$ cat src/rtl/cache_fill_controller.sv
// Miss fill engine: picks a victim way, writes back a dirty victim, fetches the line and fills the set.
// Build with `define PLRU_EN for per-set tree pseudo-LRU; otherwise a global round-robin counter is used.
module cache_fill_controller #(
  parameter int ways      = 8,
  parameter int tagBits   = 10,
  parameter int indexBits = 6,
  parameter int dataBits  = 9
) (
  input  logic                          clock,
  input  logic                          resetN,
  input  logic                          missValid,
  output logic                          missReady,
  input  logic [tagBits-1:0]            missTag,
  input  logic [indexBits-1:0]          missIndex,
  input  logic [ways-1:0]               setValid,
  input  logic [ways-1:0]               setDirty,
  input  logic [tagBits*ways-1:0]       setTags,
  input  logic [dataBits*ways-1:0]      setData,
  input  logic                          hitValid,
  input  logic [indexBits-1:0]          hitIndex,
  input  logic [$clog2(ways)-1:0]       hitWay,
  output logic                          wbValid,
  input  logic                          wbReady,
  output logic [tagBits+indexBits-1:0]  wbAddr,
  output logic [dataBits-1:0]           wbData,
  output logic                          memReqValid,
  input  logic                          memReqReady,
  output logic [tagBits+indexBits-1:0]  memReqAddr,
  input  logic                          memRespValid,
  input  logic [dataBits-1:0]           memRespData,
  output logic                          arrayWe,
  output logic [indexBits-1:0]          arrayIndex,
  output logic [$clog2(ways)-1:0]       arrayWay,
  output logic [tagBits-1:0]            arrayTag,
  output logic [dataBits-1:0]           arrayData,
  output logic                          fillDone
);

  localparam int wayBits = $clog2(ways);
  localparam int sets    = 2 ** indexBits;

  typedef enum logic [2:0] {
    IDLE, SELECT, WRITEBACK, REQUEST, WAIT_RESP, WRITE, DONE
  } stateT;

  stateT                         r_state;
  logic [tagBits-1:0]            r_tag;
  logic [indexBits-1:0]          r_index;
  logic [ways-1:0]               r_setValid;
  logic [ways-1:0]               r_setDirty;
  logic [tagBits-1:0]            r_tagArr  [ways];
  logic [dataBits-1:0]           r_dataArr [ways];
  logic [wayBits-1:0]            r_victim;
  logic                          r_missReady;
  logic                          r_wbValid;
  logic [tagBits+indexBits-1:0]  r_wbAddr;
  logic [dataBits-1:0]           r_wbData;
  logic                          r_memReqValid;
  logic [tagBits+indexBits-1:0]  r_memReqAddr;
  logic                          r_arrayWe;
  logic [indexBits-1:0]          r_arrayIndex;
  logic [wayBits-1:0]            r_arrayWay;
  logic [tagBits-1:0]            r_arrayTag;
  logic [dataBits-1:0]           r_arrayData;
  logic                          r_fillDone;

  logic                          w_freeFound;
  logic [wayBits-1:0]            w_freeWay;
  logic [wayBits-1:0]            w_policyWay;
  logic [wayBits-1:0]            w_victim;
  logic                          w_victimDirty;

  // Descending scan so the lowest-numbered invalid way wins.
  always_comb begin
    w_freeFound = 1'b0;
    w_freeWay   = '0;
    for (int w = ways - 1; w >= 0; w--) begin
      if (!r_setValid[w]) begin
        w_freeFound = 1'b1;
        w_freeWay   = wayBits'(w);
      end
    end
  end

  assign w_victim      = w_freeFound ? w_freeWay : w_policyWay;
  assign w_victimDirty = r_setValid[w_victim] & r_setDirty[w_victim];

`ifdef PLRU_EN
  // Heap-ordered tree, root at bit 0; a node bit of 1 steers the victim search right.
  logic [ways-2:0] r_plru [sets];
  logic [ways-2:0] w_hitTree;
  logic [ways-2:0] w_fillBase;
  logic [ways-2:0] w_fillTree;

  function automatic logic [wayBits-1:0] plruVictim(input logic [ways-2:0] tree);
    logic [wayBits-1:0] node;
    logic [wayBits-1:0] way;
    node = '0;
    way  = '0;
    for (int lvl = 0; lvl < wayBits; lvl++) begin
      way[wayBits-1-lvl] = tree[node];
      node = (node << 1) + wayBits'(1) + wayBits'(tree[node]);
    end
    return way;
  endfunction

  function automatic logic [ways-2:0] plruTouch(input logic [ways-2:0] tree,
                                                input logic [wayBits-1:0] way);
    logic [ways-2:0]    next;
    logic [wayBits-1:0] node;
    logic               dir;
    next = tree;
    node = '0;
    for (int lvl = 0; lvl < wayBits; lvl++) begin
      dir        = way[wayBits-1-lvl];
      next[node] = ~dir;
      node       = (node << 1) + wayBits'(1) + wayBits'(dir);
    end
    return next;
  endfunction

  // A same-cycle hit to the fill's set is folded in before the fill's own touch.
  always_comb begin
    w_hitTree  = plruTouch(r_plru[hitIndex], hitWay);
    w_fillBase = (hitValid && (hitIndex == r_index)) ? w_hitTree : r_plru[r_index];
    w_fillTree = plruTouch(w_fillBase, r_victim);
  end

  always_ff @(posedge clock or negedge resetN) begin
    if (!resetN) begin
      for (int s = 0; s < sets; s++) r_plru[s] <= '0;
    end else begin
      if (hitValid) r_plru[hitIndex] <= w_hitTree;
      if (r_state == WRITE) r_plru[r_index] <= w_fillTree;
    end
  end

  assign w_policyWay = plruVictim(r_plru[r_index]);
`else
  logic [wayBits-1:0] r_rrCount;
  logic               w_unusedHit;

  always_ff @(posedge clock or negedge resetN) begin
    if (!resetN) r_rrCount <= '0;
    else if (r_state == WRITE) r_rrCount <= r_rrCount + 1'b1;
  end

  assign w_policyWay = r_rrCount;
  assign w_unusedHit = ^{hitValid, hitIndex, hitWay};
`endif

  always_ff @(posedge clock or negedge resetN) begin
    if (!resetN) begin
      r_state       <= IDLE;
      r_tag         <= '0;
      r_index       <= '0;
      r_setValid    <= '0;
      r_setDirty    <= '0;
      r_victim      <= '0;
      r_missReady   <= 1'b1;
      r_wbValid     <= 1'b0;
      r_wbAddr      <= '0;
      r_wbData      <= '0;
      r_memReqValid <= 1'b0;
      r_memReqAddr  <= '0;
      r_arrayWe     <= 1'b0;
      r_arrayIndex  <= '0;
      r_arrayWay    <= '0;
      r_arrayTag    <= '0;
      r_arrayData   <= '0;
      r_fillDone    <= 1'b0;
      for (int w = 0; w < ways; w++) begin
        r_tagArr[w]  <= '0;
        r_dataArr[w] <= '0;
      end
    end else begin
      case (r_state)
        IDLE: begin
          if (missValid) begin
            r_tag       <= missTag;
            r_index     <= missIndex;
            r_setValid  <= setValid;
            r_setDirty  <= setDirty;
            for (int w = 0; w < ways; w++) begin
              r_tagArr[w]  <= setTags[w*tagBits +: tagBits];
              r_dataArr[w] <= setData[w*dataBits +: dataBits];
            end
            r_missReady <= 1'b0;
            r_state     <= SELECT;
          end
        end
        SELECT: begin
          r_victim <= w_victim;
          if (w_victimDirty) begin
            r_wbValid <= 1'b1;
            r_wbAddr  <= {r_tagArr[w_victim], r_index};
            r_wbData  <= r_dataArr[w_victim];
            r_state   <= WRITEBACK;
          end else begin
            r_memReqValid <= 1'b1;
            r_memReqAddr  <= {r_tag, r_index};
            r_state       <= REQUEST;
          end
        end
        WRITEBACK: begin
          if (wbReady) begin
            r_wbValid     <= 1'b0;
            r_memReqValid <= 1'b1;
            r_memReqAddr  <= {r_tag, r_index};
            r_state       <= REQUEST;
          end
        end
        REQUEST: begin
          if (memReqReady) begin
            r_memReqValid <= 1'b0;
            r_state       <= WAIT_RESP;
          end
        end
        WAIT_RESP: begin
          if (memRespValid) begin
            r_arrayWe    <= 1'b1;
            r_arrayIndex <= r_index;
            r_arrayWay   <= r_victim;
            r_arrayTag   <= r_tag;
            r_arrayData  <= memRespData;
            r_state      <= WRITE;
          end
        end
        WRITE: begin
          r_arrayWe  <= 1'b0;
          r_fillDone <= 1'b1;
          r_state    <= DONE;
        end
        DONE: begin
          r_fillDone  <= 1'b0;
          r_missReady <= 1'b1;
          r_state     <= IDLE;
        end
        default: r_state <= IDLE;
      endcase
    end
  end

  assign missReady   = r_missReady;
  assign wbValid     = r_wbValid;
  assign wbAddr      = r_wbAddr;
  assign wbData      = r_wbData;
  assign memReqValid = r_memReqValid;
  assign memReqAddr  = r_memReqAddr;
  assign arrayWe     = r_arrayWe;
  assign arrayIndex  = r_arrayIndex;
  assign arrayWay    = r_arrayWay;
  assign arrayTag    = r_arrayTag;
  assign arrayData   = r_arrayData;
  assign fillDone    = r_fillDone;

endmodule
$ cat config.mk
export PLATFORM = ihp-sg13g2
export DESIGN_NAME = cache_fill_controller
export DESIGN_NICKNAME = d
export VERILOG_FILES = /design/src/rtl/cache_fill_controller.sv
export SDC_FILE = /design/constraint.sdc
export NUM_CORES = 1
export LEC_CHECK = 0
export BUFFER_PORTS_ARGS = -buffer_cell sg13g2_buf_2
export CORE_AREA = 20 20 265 170
export CTS_CLUSTER_SIZE = 5
export DETAILED_ROUTE_END_ITERATION = 10
export DIE_AREA = 0 0 285 190
export PLACE_DENSITY_LB_ADDON = 0.15
export SETUP_SLACK_MARGIN = 0.02
export SYNTH_ARGS = -nofsm -noshare
export SYNTH_HDL_FRONTEND = slang
export SYNTH_SLANG_ARGS = --single-unit
$ cat constraint.sdc
create_clock -name clock -period 2.85 [get_ports clock]
set_input_delay 0 -clock clock [delete_from_list [all_inputs] [get_ports clock]]
set_output_delay 0 -clock clock [all_outputs]
set_load 0.01 [all_outputs]
==> impl_metrics.tcl, run 1 <==
set metrics [dict create \
    max_stage_delay_ns 0.44 \
    vias_per_cell 6.37 \
    route.layer.metal2.wl_mm 29.1 \
    clock_skew_ns 0.0123 \
    rsz0062_at_grt "no" \
    required_ns 3.06 \
    vdd_drop_max_mv 8.36 \
    wl_metal4_mm 1.33 \
    syn_area_mm2 0.0206 \
    ys_ff_latch 267 \
    clk_transition_reported_paths_ns 0.02 \
    area_growth_pct 42.8 \
    crit_chain "nand4_1 > nor2_1 > buf_1 > buf_1 > mux4_1 > mux2_1 > mux2_1" \
    cts_buffers 63 \
    timing.fmax_ghz 0.428 \
    drtAntennaViolNets 0 \
    drv_cap 0 \
    die_h_um 190 \
    first_pass_iters 4 \
    grt_pass1_vias 8968 \
    slew_headroom 0.779 \
    cp_slowest_cell "nor2_1" \
    preCtsSetupSlack_ns 0.504 \
    wl_metal3_mm 19.3 \
    powerDensity_mw_per_mm2 545 \
    syn_inst 695 \
    ios 283 \
    overflow 0 \
    holdCritPathClass "input pin to flop" \
    cts-htree-levels 3 \
    startpoint_type "flop" \
    die_x_um 285 \
    p_leak_nw 708 \
    post-cts-setup-buffers 0 \
    ys_warn_count 1 \
    tap_cells 0 \
    synth_fp_nets 904 \
    period_needed_ns 2.34 \
    die-area_mm2 0.0542 \
    ys_types 27 \
    crit_buf_inv 2 \
    diodes 0 \
    cp-end-kind "flop" \
    postLayoutCellArea_mm2 0.0294 \
    worstPathMaxFanout 8 \
    antenna_found_initial 0 \
    clock-root-buffer "buf_8" \
    drt-total-wl_mm 49.8 \
    min_period_over_period 0.820 \
    cts_tree "done" \
    gp_congestion 0.556 \
    nNetsFinal 1497 \
    fin_setup_tns_ns 0 \
    hold_viol 0 \
    grt_pass1_wl_mm 72.8 \
    grt_max_degree 9 \
    critPathKind "flop to flop" \
    cp_top_family "buffers and inverters" \
    start_util 0.586 \
    avgSynthCellArea_um2 29.6 \
    track_usage 0.118 \
    synthFlopType "dfrbpq_1" \
    drt_iter0_markers 464 \
    wl_per_cell_um 38.6 \
    rows 38 \
    clockBufferDepth 3 \
    port_buffers 272 \
    maxSlewViolCount 0 \
    arrival_ns 2.54 \
    vias 8215 \
    clock_latency_ns 0.33 \
    drv_fanout 0 \
    core_area_mm2 0.0352 \
    drc 0 \
    dpl.hpwl_mm 33.9 \
    clkSinkCount 267 \
    setup_viol 0 \
    cts.repair.resized 0 \
    layout-drive-gt1-share 0.266 \
    seq_area_frac_synth 0.635 \
    setup_ws_ns 0.512 \
    tightest_slew_ns 0.555 \
    status "completed" \
    placed_cell_area_mm2 0.0235 \
]
worst min-delay path, stage by stage:
cell and delay (ns):
buf_2 0.08, nand2_1 0.09, nand2_1 0.06, a21oi_1 0.07
Yosys cell counts, types with 2 or more instances:
cell | n | area (um^2)
and2_1 | 2 | 18.1
o21ai_1 | 8 | 72.6
mux2_1 | 275 | 4990
buf_8 | 2 | 47.2
buf_4 | 2 | 29.0
a21oi_1 | 10 | 90.7
mux4_1 | 40 | 1520
buf_1 | 34 | 247
dfrbpq_1 | 267 | 13100
inv_1 | 7 | 38.1
xnor2_1 | 3 | 43.5
buf_2 | 7 | 63.5
nand3_1 | 6 | 54.4
nand4_1 | 3 | 32.7
nand2_1 | 8 | 58.1
nand2b_1 | 2 | 18.1
nor2b_1 | 2 | 18.1
a22oi_1 | 2 | 21.7
nor2_1 | 7 | 50.8
kinds of logic after synthesis:
group,share of synthesized area
buffers and inverters,0.0206
multiplexers,0.316
flip-flops,0.635
AO/OA/AOI/OAI,0.0103
XOR/XNOR,0.00211
AND/OR/NAND/NOR,0.0157
cells in the final DEF, fill, tap and decap left out, drive strengths merged:
cell type    netlist  layout
buf               45     444
mux2             275     275
dfrbpq           267     267
dlygate4sd3        0     195
mux4              40      40
a21oi             10      10
nand2              8       8
o21ai              8       8
nor2               8       8
inv                7       7
nand3              6       6
nand4              3       3
xnor2              3       3
nor2b              3       3
and2               2       2
nand2b             2       2
a22oi              2       2
nand3b             1       1
a221oi             1       1
or3                1       1
and3               1       1
nor4               1       1
a21o               1       1
per-layer routing:
layer	vias to the layer above	global-route usage	share of wire
Metal5	-	0	0
Metal1	4021	-	-
Metal2	4021	0.321	0.59
Metal4	0	0.00513	0.027
Metal3	173	0.164	0.39
stage by stage:
step	std cells	utilization	total power [mW]	hold slack (ns)
after floorplan	695	-	10.3	0.0970
after global placement	1028	0.667	11.2	0.189
after detailed placement	1028	0.667	11.4	0.192
after CTS	1289	0.836	16.0	0.00372
after global routing	1289	0.836	16.5	0.0325
final	1289	0.836	16.0	0.0291
path summary, 6_finish.rpt:
path,startpoint,to,slack (ns),depth (start not counted)
setup / recovery,r_setValid[0]$_DFFE_PN0P_,wbAddr[6]$_DFFE_PN0P_,0.51,7
hold / removal,memReqReady,r_state[1]$_DFFE_PN0P_,0.03,4
setup reg to reg,r_setValid[0]$_DFFE_PN0P_,wbAddr[6]$_DFFE_PN0P_,0.51,7
hold reg to reg,r_rrCount[2]$_DFFE_PN0P_,r_rrCount[2]$_DFFE_PN0P_,0.30,1
max in group asynchronous,resetN,r_dataArr[49]$_DFFE_PN0P_,1.96,5
min in group asynchronous,resetN,r_tag[0]$_DFFE_PN0P_,0.10,2
layout make-up:
cell class / instances / area [um^2]
multi-input combinational: 376 / 7090
clock buffer: 66 / 2780
fill: 972 / 5750
timing repair buffer: 573 / 6430
sequential: 267 / 13100
inverter: 7 / 38.1
flip-flops by register name, summed over array words and instances (netlist names), 3 cells and up:
name,count
memReqAddr,16
r_setDirty,8
r_dataArr,72
arrayTag,10
r_index,6
r_rrCount,3
r_setValid,8
wbAddr,16
wbData,9
r_tag,10
arrayWay,3
r_state,3
arrayIndex,6
arrayData,9
r_tagArr,80
r_victim,3
power breakdown:
group	switching, mW	total (mW)	internal (mW)
Clock	1.30	4.39	3.08
Combinational	1.33	3.60	2.27
Sequential	0.674	8.04	7.37
Total	3.31	16.0	12.7
timing repair:
action	4_1_cts	5_1_grt
endpoints found under the setup margin	0	0
endpoints found under the hold margin	195	0
hold buffers	195	0
Note: power is estimated with default switching activity, not from simulation.
==> run 2: changes to the inputs <==
--- a/config.mk
+++ b/config.mk
@@ -5,11 +5,12 @@
 export SDC_FILE = /design/constraint.sdc
 export NUM_CORES = 1
 export LEC_CHECK = 0
+export ABC_AREA = 1
 export BUFFER_PORTS_ARGS = -buffer_cell sg13g2_buf_2
-export CORE_AREA = 20 20 265 170
+export CORE_AREA = 20 20 278 178
 export CTS_CLUSTER_SIZE = 5
 export DETAILED_ROUTE_END_ITERATION = 10
-export DIE_AREA = 0 0 285 190
+export DIE_AREA = 0 0 298 198
 export PLACE_DENSITY_LB_ADDON = 0.15
 export SETUP_SLACK_MARGIN = 0.02
 export SYNTH_ARGS = -nofsm -noshare
==> constraint.sdc (replaced) <==
create_clock -name clock -period 2.42 [get_ports clock]
set_input_delay 0 -clock clock [delete_from_list [all_inputs] [get_ports clock]]
set_output_delay 0 -clock clock [all_outputs]
set_load 0.01 [all_outputs]
==> impl_metrics.tcl, run 2 <==
set metrics [dict create \
    p_leak_nw 888 \
    first_pass_iters 5 \
    yosys-top-cells-area "dfrbpq_1 (60%), mux2_1 (10%), a21oi_1 (6.6%)" \
    vias_per_cell 5.85 \
    period_needed_ns 2.08 \
    cts_tree "done" \
    die_x_um 298 \
    drt_iter0_markers 626 \
    vdd_drop_max_mv 11.3 \
    synth.top_cell.area_share 0.602 \
    placed_cell_area_mm2 0.0247 \
    setup_ws_ns 0.343 \
    startpoint_type "flop" \
    setup_viol 0 \
    multi_input_area_mm2 0.00738 \
    seqCellArea_mm2 0.0131 \
    diodes 0 \
    ys_types 24 \
    ys_warn_count 1 \
    track_usage 0.119 \
    reg_top3 "r_tagArr (80), r_dataArr (72)" \
    synth_fp_nets 1391 \
    drv_cap 0 \
    ys_ff_latch 267 \
    clock-root-buffer "buf_8" \
    layout_common_cells "buf_2 (283), dfrbpq_1 (267), dlygate4sd3_1 (196)" \
    drtAntennaViolNets 0 \
    regMostFlops "r_tagArr" \
    vias 10500 \
    synthTopCellsByCount "dfrbpq_1 (267), a21oi_1 (157), nor2_1 (134)" \
    postLayoutCellArea_mm2 0.0307 \
    synth_top_cell_by_area "dfrbpq_1" \
    required_ns 2.61 \
    grt_pass1_vias 11000 \
    arrival_ns 2.27 \
    holdCritPathClass "input pin to asynchronous set/reset pin" \
    hold_viol 0 \
    grt_max_degree 9 \
    yosysMostFrequentCell "dfrbpq_1" \
    wl_metal3_mm 23.8 \
    rsz0062_at_grt "no" \
    status "completed" \
    synthFlopType "dfrbpq_1" \
    gp_congestion 0.557 \
    route.layer.metal2.wl_mm 28.8 \
    tightest_slew_ns 0.433 \
    timing.fmax_ghz 0.481 \
    clock_skew_ns 0.0106 \
    start_util 0.544 \
    fin_setup_tns_ns 0 \
    clockBufferDepth 3 \
    avgSynthCellArea_um2 18.4 \
    seq_area_frac_synth 0.602 \
    largest_register_ffs 80 \
    overflow 0 \
    critPathKind "flop to flop" \
    cp-end-kind "flop" \
    cts-htree-levels 3 \
    preCtsSetupSlack_ns 0.399 \
    port_buffers 272 \
    drv_fanout 0 \
    layout-drive-gt1-share 0.207 \
    wl_per_cell_um 30.0 \
    nNetsFinal 2009 \
    drt-total-wl_mm 54.1 \
    drc 0 \
    powerDensity_mw_per_mm2 620 \
    rows 41 \
    antenna_found_initial 0 \
    grt_pass1_wl_mm 80.8 \
    min_period_over_period 0.858 \
    clock_latency_ns 0.33 \
    worstPathMaxFanout 8 \
    tap_cells 0 \
    final_common_cell "buf_2" \
    cts_buffers 63 \
    syn_area_mm2 0.0217 \
    clk_transition_reported_paths_ns 0.02 \
    core_area_mm2 0.0399 \
    maxSlewViolCount 0 \
    ios 283 \
    dpl.hpwl_mm 38.2 \
    die-area_mm2 0.0590 \
    slew_headroom 0.828 \
    die_h_um 198 \
    area_growth_pct 41.2 \
    syn_inst 1182 \
    wl_metal4_mm 1.51 \
    clkSinkCount 267 \
    fillers 1550 \
]
## run 2: metal layers
layer	global-route usage	part of all wire
Metal2	0.296	0.53
Metal3	0.189	0.44
Metal4	0.00206	0.028
Metal5	0	0.00068
## run 2: kinds of logic (layout without fill, tap and decap cells)
kind of cell	after synthesis	count (layout)	synth area share
multiplexers	122	122	0.102
flip-flops	267	267	0.602
buffers and inverters	180	799	0.0585
AO/OA/AOI/OAI	265	265	0.112
AND/OR/NAND/NOR	346	346	0.124
XOR/XNOR	2	2	0.00134
## run 2: critical path: stages (launching register included)
cell and delay [ns]:
dfrbpq_1 0.21, nand2_2 0.09, nor2_2 0.07, nand2_1 0.08
nand2_2 0.10, buf_1 0.22, buf_1 0.22, buf_1 0.18
buf_1 0.19, a21oi_1 0.11, o21ai_1 0.24, a22oi_1 0.11
o21ai_1 0.11
## run 2: worst paths after layout
kind                       slack (ns)                   endpoint  cells after the start                      start
setup / recovery                 0.34      wbData[2]$_DFFE_PN0P_                     12  r_setValid[6]$_DFFE_PN0P_
hold / removal                   0.08   arrayData[1]$_DFFE_PN0P_                      2                     resetN
setup reg to reg                 0.34      wbData[2]$_DFFE_PN0P_                     12  r_setValid[6]$_DFFE_PN0P_
hold reg to reg                  0.28  memReqAddr[8]$_DFFE_PN0P_                      2  memReqAddr[8]$_DFFE_PN0P_
max in group asynchronous        1.57    r_tagArr[3]$_DFFE_PN0P_                      5                     resetN
min in group clock               0.12    memReqValid$_DFFE_PN0P_                      7                memReqReady
## run 2: layout make-up
class / instances / share of cell area
sequential: 267 / 0.426
inverter: 102 / 0.0183
multi-input combinational: 735 / 0.241
clock buffer: 66 / 0.0905
timing repair buffer: 631 / 0.224
## run 2: report_power, final
part,switching (mW),internal [mW]
clock network,1.54,3.63
logic,2.49,2.15
registers,0.602,8.60
total,4.64,14.4
## run 2: repair_timing
action / 4_1_cts / 5_1_grt
endpoints found under the setup margin: 0 / 0
hold buffers: 196 / 0
setup buffers: 0 / 0
endpoints found under the hold margin: 194 / 0
resized for setup: 0 / 0
## run 2: stage by stage
step	hold WS (ns)	total power, mW	utilization	cells
3_5_place_dp	0.180	13.5	0.619	1539
3_3_place_gp	0.176	13.4	0.619	1539
5_1_grt	0.0637	19.8	0.768	1801
2_1_floorplan	0.0970	11.9	-	1182
4_1_cts	0.0228	19.0	0.768	1801
6_report	0.0842	19.0	0.768	1801
==> run 3: changes to the inputs <==
--- a/config.mk
+++ b/config.mk
@@ -6,11 +6,11 @@
 export NUM_CORES = 1
 export LEC_CHECK = 0
 export ABC_AREA = 1
-export BUFFER_PORTS_ARGS = -buffer_cell sg13g2_buf_2
-export CORE_AREA = 20 20 278 178
+export CORE_AREA = 20 20 267 172
 export CTS_CLUSTER_SIZE = 5
 export DETAILED_ROUTE_END_ITERATION = 10
-export DIE_AREA = 0 0 298 198
+export DIE_AREA = 0 0 287 192
+export DONT_BUFFER_PORTS = 1
 export PLACE_DENSITY_LB_ADDON = 0.15
 export SETUP_SLACK_MARGIN = 0.02
 export SYNTH_ARGS = -nofsm -noshare
==> impl_metrics.tcl, run 3 (same netlist as run 2, synthesis figures left out) <==
set metrics [dict create \
    holdCritPathClass "input pin to asynchronous set/reset pin" \
    grt_max_degree 220 \
    drc 0 \
    tap_cells 0 \
    internal_power_mw 14.1 \
    drv_fanout 0 \
    switchingPower_mw 4.58 \
    slew_headroom 0.817 \
    grt_pass1_wl_mm 76.0 \
    rsz0062_at_grt "no" \
    combPwrFrac 0.221 \
    worstPathMaxFanout 7 \
    cts_tree "done" \
    switching_share 0.245 \
    startpoint_type "flop" \
    cp_top_family "buffers and inverters" \
    r2r_setup_slack_ns 0.48 \
    critPathKind "flop to flop" \
    clock-root-buffer "buf_8" \
    diodes 0 \
    core_area_mm2 0.0364 \
    timing.fmax_ghz 0.516 \
    clock_skew_ns 0.00908 \
    clkPwrFrac 0.277 \
    crit_buf_inv 4 \
    cp_slowest_cell "buf_1" \
    largest_register_ffs 80 \
    vias_per_cell 6.30 \
    hold_viol 139 \
    grt_use_metal4 0.00143 \
    p_seq_frac 0.503 \
    violations "negative hold slack" \
    status "finished with violations" \
    grt_busiest_layer "Metal2" \
    crit_chain "nand2_2 > nor2_2 > nand2_1 > nand2_2 > buf_1 > buf_1 > buf_1 > buf_1 > nand2_1 > o21ai_1 > nand2_1 > o21ai_1 > a22oi_1 > o21ai_1" \
    p_leak_nw 801 \
    die_x_um 287 \
    start_util 0.598 \
    regMostFlops "r_tagArr" \
    drtAntennaViolNets 0 \
    use_metal3 0.193 \
    cp-end-kind "flop" \
    ios 283 \
    layout-drive-gt1-share 0.0686 \
    tightest_slew_ns 0.458 \
    cp_common_cell "buf_1" \
    layout_common_cells "dfrbpq_1 (267), dlygate4sd3_1 (200), a21oi_1 (157)" \
    maxSlewViolCount 0 \
    rows 39 \
    period_needed_ns 1.94 \
    use_metal2 0.301 \
    arrival_ns 2.13 \
    max_stage_delay_ns 0.21 \
    clk_transition_reported_paths_ns 0.02 \
    dpl.hpwl_mm 34.0 \
    die_h_um 192 \
    setup_ws_ns 0.481 \
    setup_viol 0 \
    drv_cap 0 \
    required_ns 2.61 \
    vdd_drop_max_mv 15.1 \
    grt_pass1_vias 9832 \
    min_period_over_period 0.801 \
    cts.repair.resized 0 \
    hold_ws_ns -0.134 \
    drt_iter0_markers 526 \
    antenna_found_initial 0 \
    cts_buffers 63 \
    gp_congestion 0.542 \
    drt-total-wl_mm 51.8 \
    track_usage 0.121 \
    die-area_mm2 0.0551 \
    first_pass_iters 5 \
    fillers 1346 \
    reg_top3 "r_tagArr (80), r_dataArr (72)" \
    vias 9462 \
    cts-htree-levels 3 \
    powerDensity_mw_per_mm2 667 \
    clock_latency_ns 0.32 \
    clockBufferDepth 3 \
    clkSinkCount 267 \
    fin_setup_tns_ns 0 \
    overflow 0 \
    preCtsSetupSlack_ns 0.519 \
    port_buffers 0 \
    nNetsFinal 1709 \
    final_common_cell "dfrbpq_1" \
    area_growth_pct 29.0 \
    wl_per_cell_um 34.5 \
]
==> run 3: changes by cell type in the layout (fill, tap and decap cells not counted) <==
cell	before	now
buf_2	283	14
buf_1	151	116
dlygate4sd3_1	196	200
buf_4	0	1
buf_8	11	10
==> run 3: worst register-to-register path, delay by kind of cell, from the launching register on <==
family | cells | stage delay [ns]
AO/OA/AOI/OAI | 4 | 0.33
buffers and inverters | 4 | 0.80
flip-flops | 1 | 0.20
AND/OR/NAND/NOR | 6 | 0.49
==> run 3: final cells by class <==
cell class | instances | area [um^2] | area share
multi-input combinational | 735 | 7380 | 0.263
timing repair buffer | 331 | 4250 | 0.151
inverter | 102 | 561 | 0.0200
sequential | 267 | 13100 | 0.466
clock buffer | 66 | 2780 | 0.0990
==> run 3: what timing repair did <==
action | in CTS | in global routing
hold buffers | 200 | 0
endpoints found under the hold margin | 246 | 0
endpoints found under the setup margin | 0 | 0
setup buffers | 0 | 0
==> run 3: routing by layer <==
metal	vias up	routed length (um)	part of all wire
Metal1	4767	-	-
Metal3	231	22700	0.44
Metal2	4464	27900	0.54
Metal4	0	1240	0.024
Metal5	-	0	0
==> run 3: power groups by stage <==
stage | logic [mW] | registers [mW] | clock network [mW]
after detailed placement | 3.70 | 9.40 | 0
after CTS | 4.00 | 9.39 | 5.16
after global routing | 4.61 | 9.56 | 5.35
after global placement | 3.60 | 9.37 | 0
final | 4.12 | 9.40 | 5.17
after floorplan | 2.82 | 9.12 | 0
==> run 3: worst paths after layout <==
path	from	to	cells after the start
max	r_setValid[6]$_DFFE_PN0P_	wbData[3]$_DFFE_PN0P_	14
min	resetN	memReqAddr[6]$_DFFE_PN0P_	0
max reg2reg	r_setValid[6]$_DFFE_PN0P_	wbData[3]$_DFFE_PN0P_	14
min reg2reg	r_tagArr[6]$_DFFE_PN0P_	r_tagArr[6]$_DFFE_PN0P_	2
max in group asynchronous	resetN	arrayTag[7]$_DFFE_PN0P_	5
min in group clock	missValid	r_dataArr[44]$_DFFE_PN0P_	2
==> run 3: per-stage QoR <==
| step | instance area, um^2 | util | power [mW] | instances |
|---|---|---|---|---|
| 2_1_floorplan | 21700 | - | 11.9 | 1182 |
| 3_3_place_gp | 21900 | 0.603 | 13.0 | 1226 |
| 3_5_place_dp | 21900 | 0.603 | 13.1 | 1226 |
| 4_1_cts | 28000 | 0.769 | 18.6 | 1492 |
| 5_1_grt | 28100 | 0.771 | 19.5 | 1501 |
| 6_report | 28100 | 0.771 | 18.7 | 1501 |
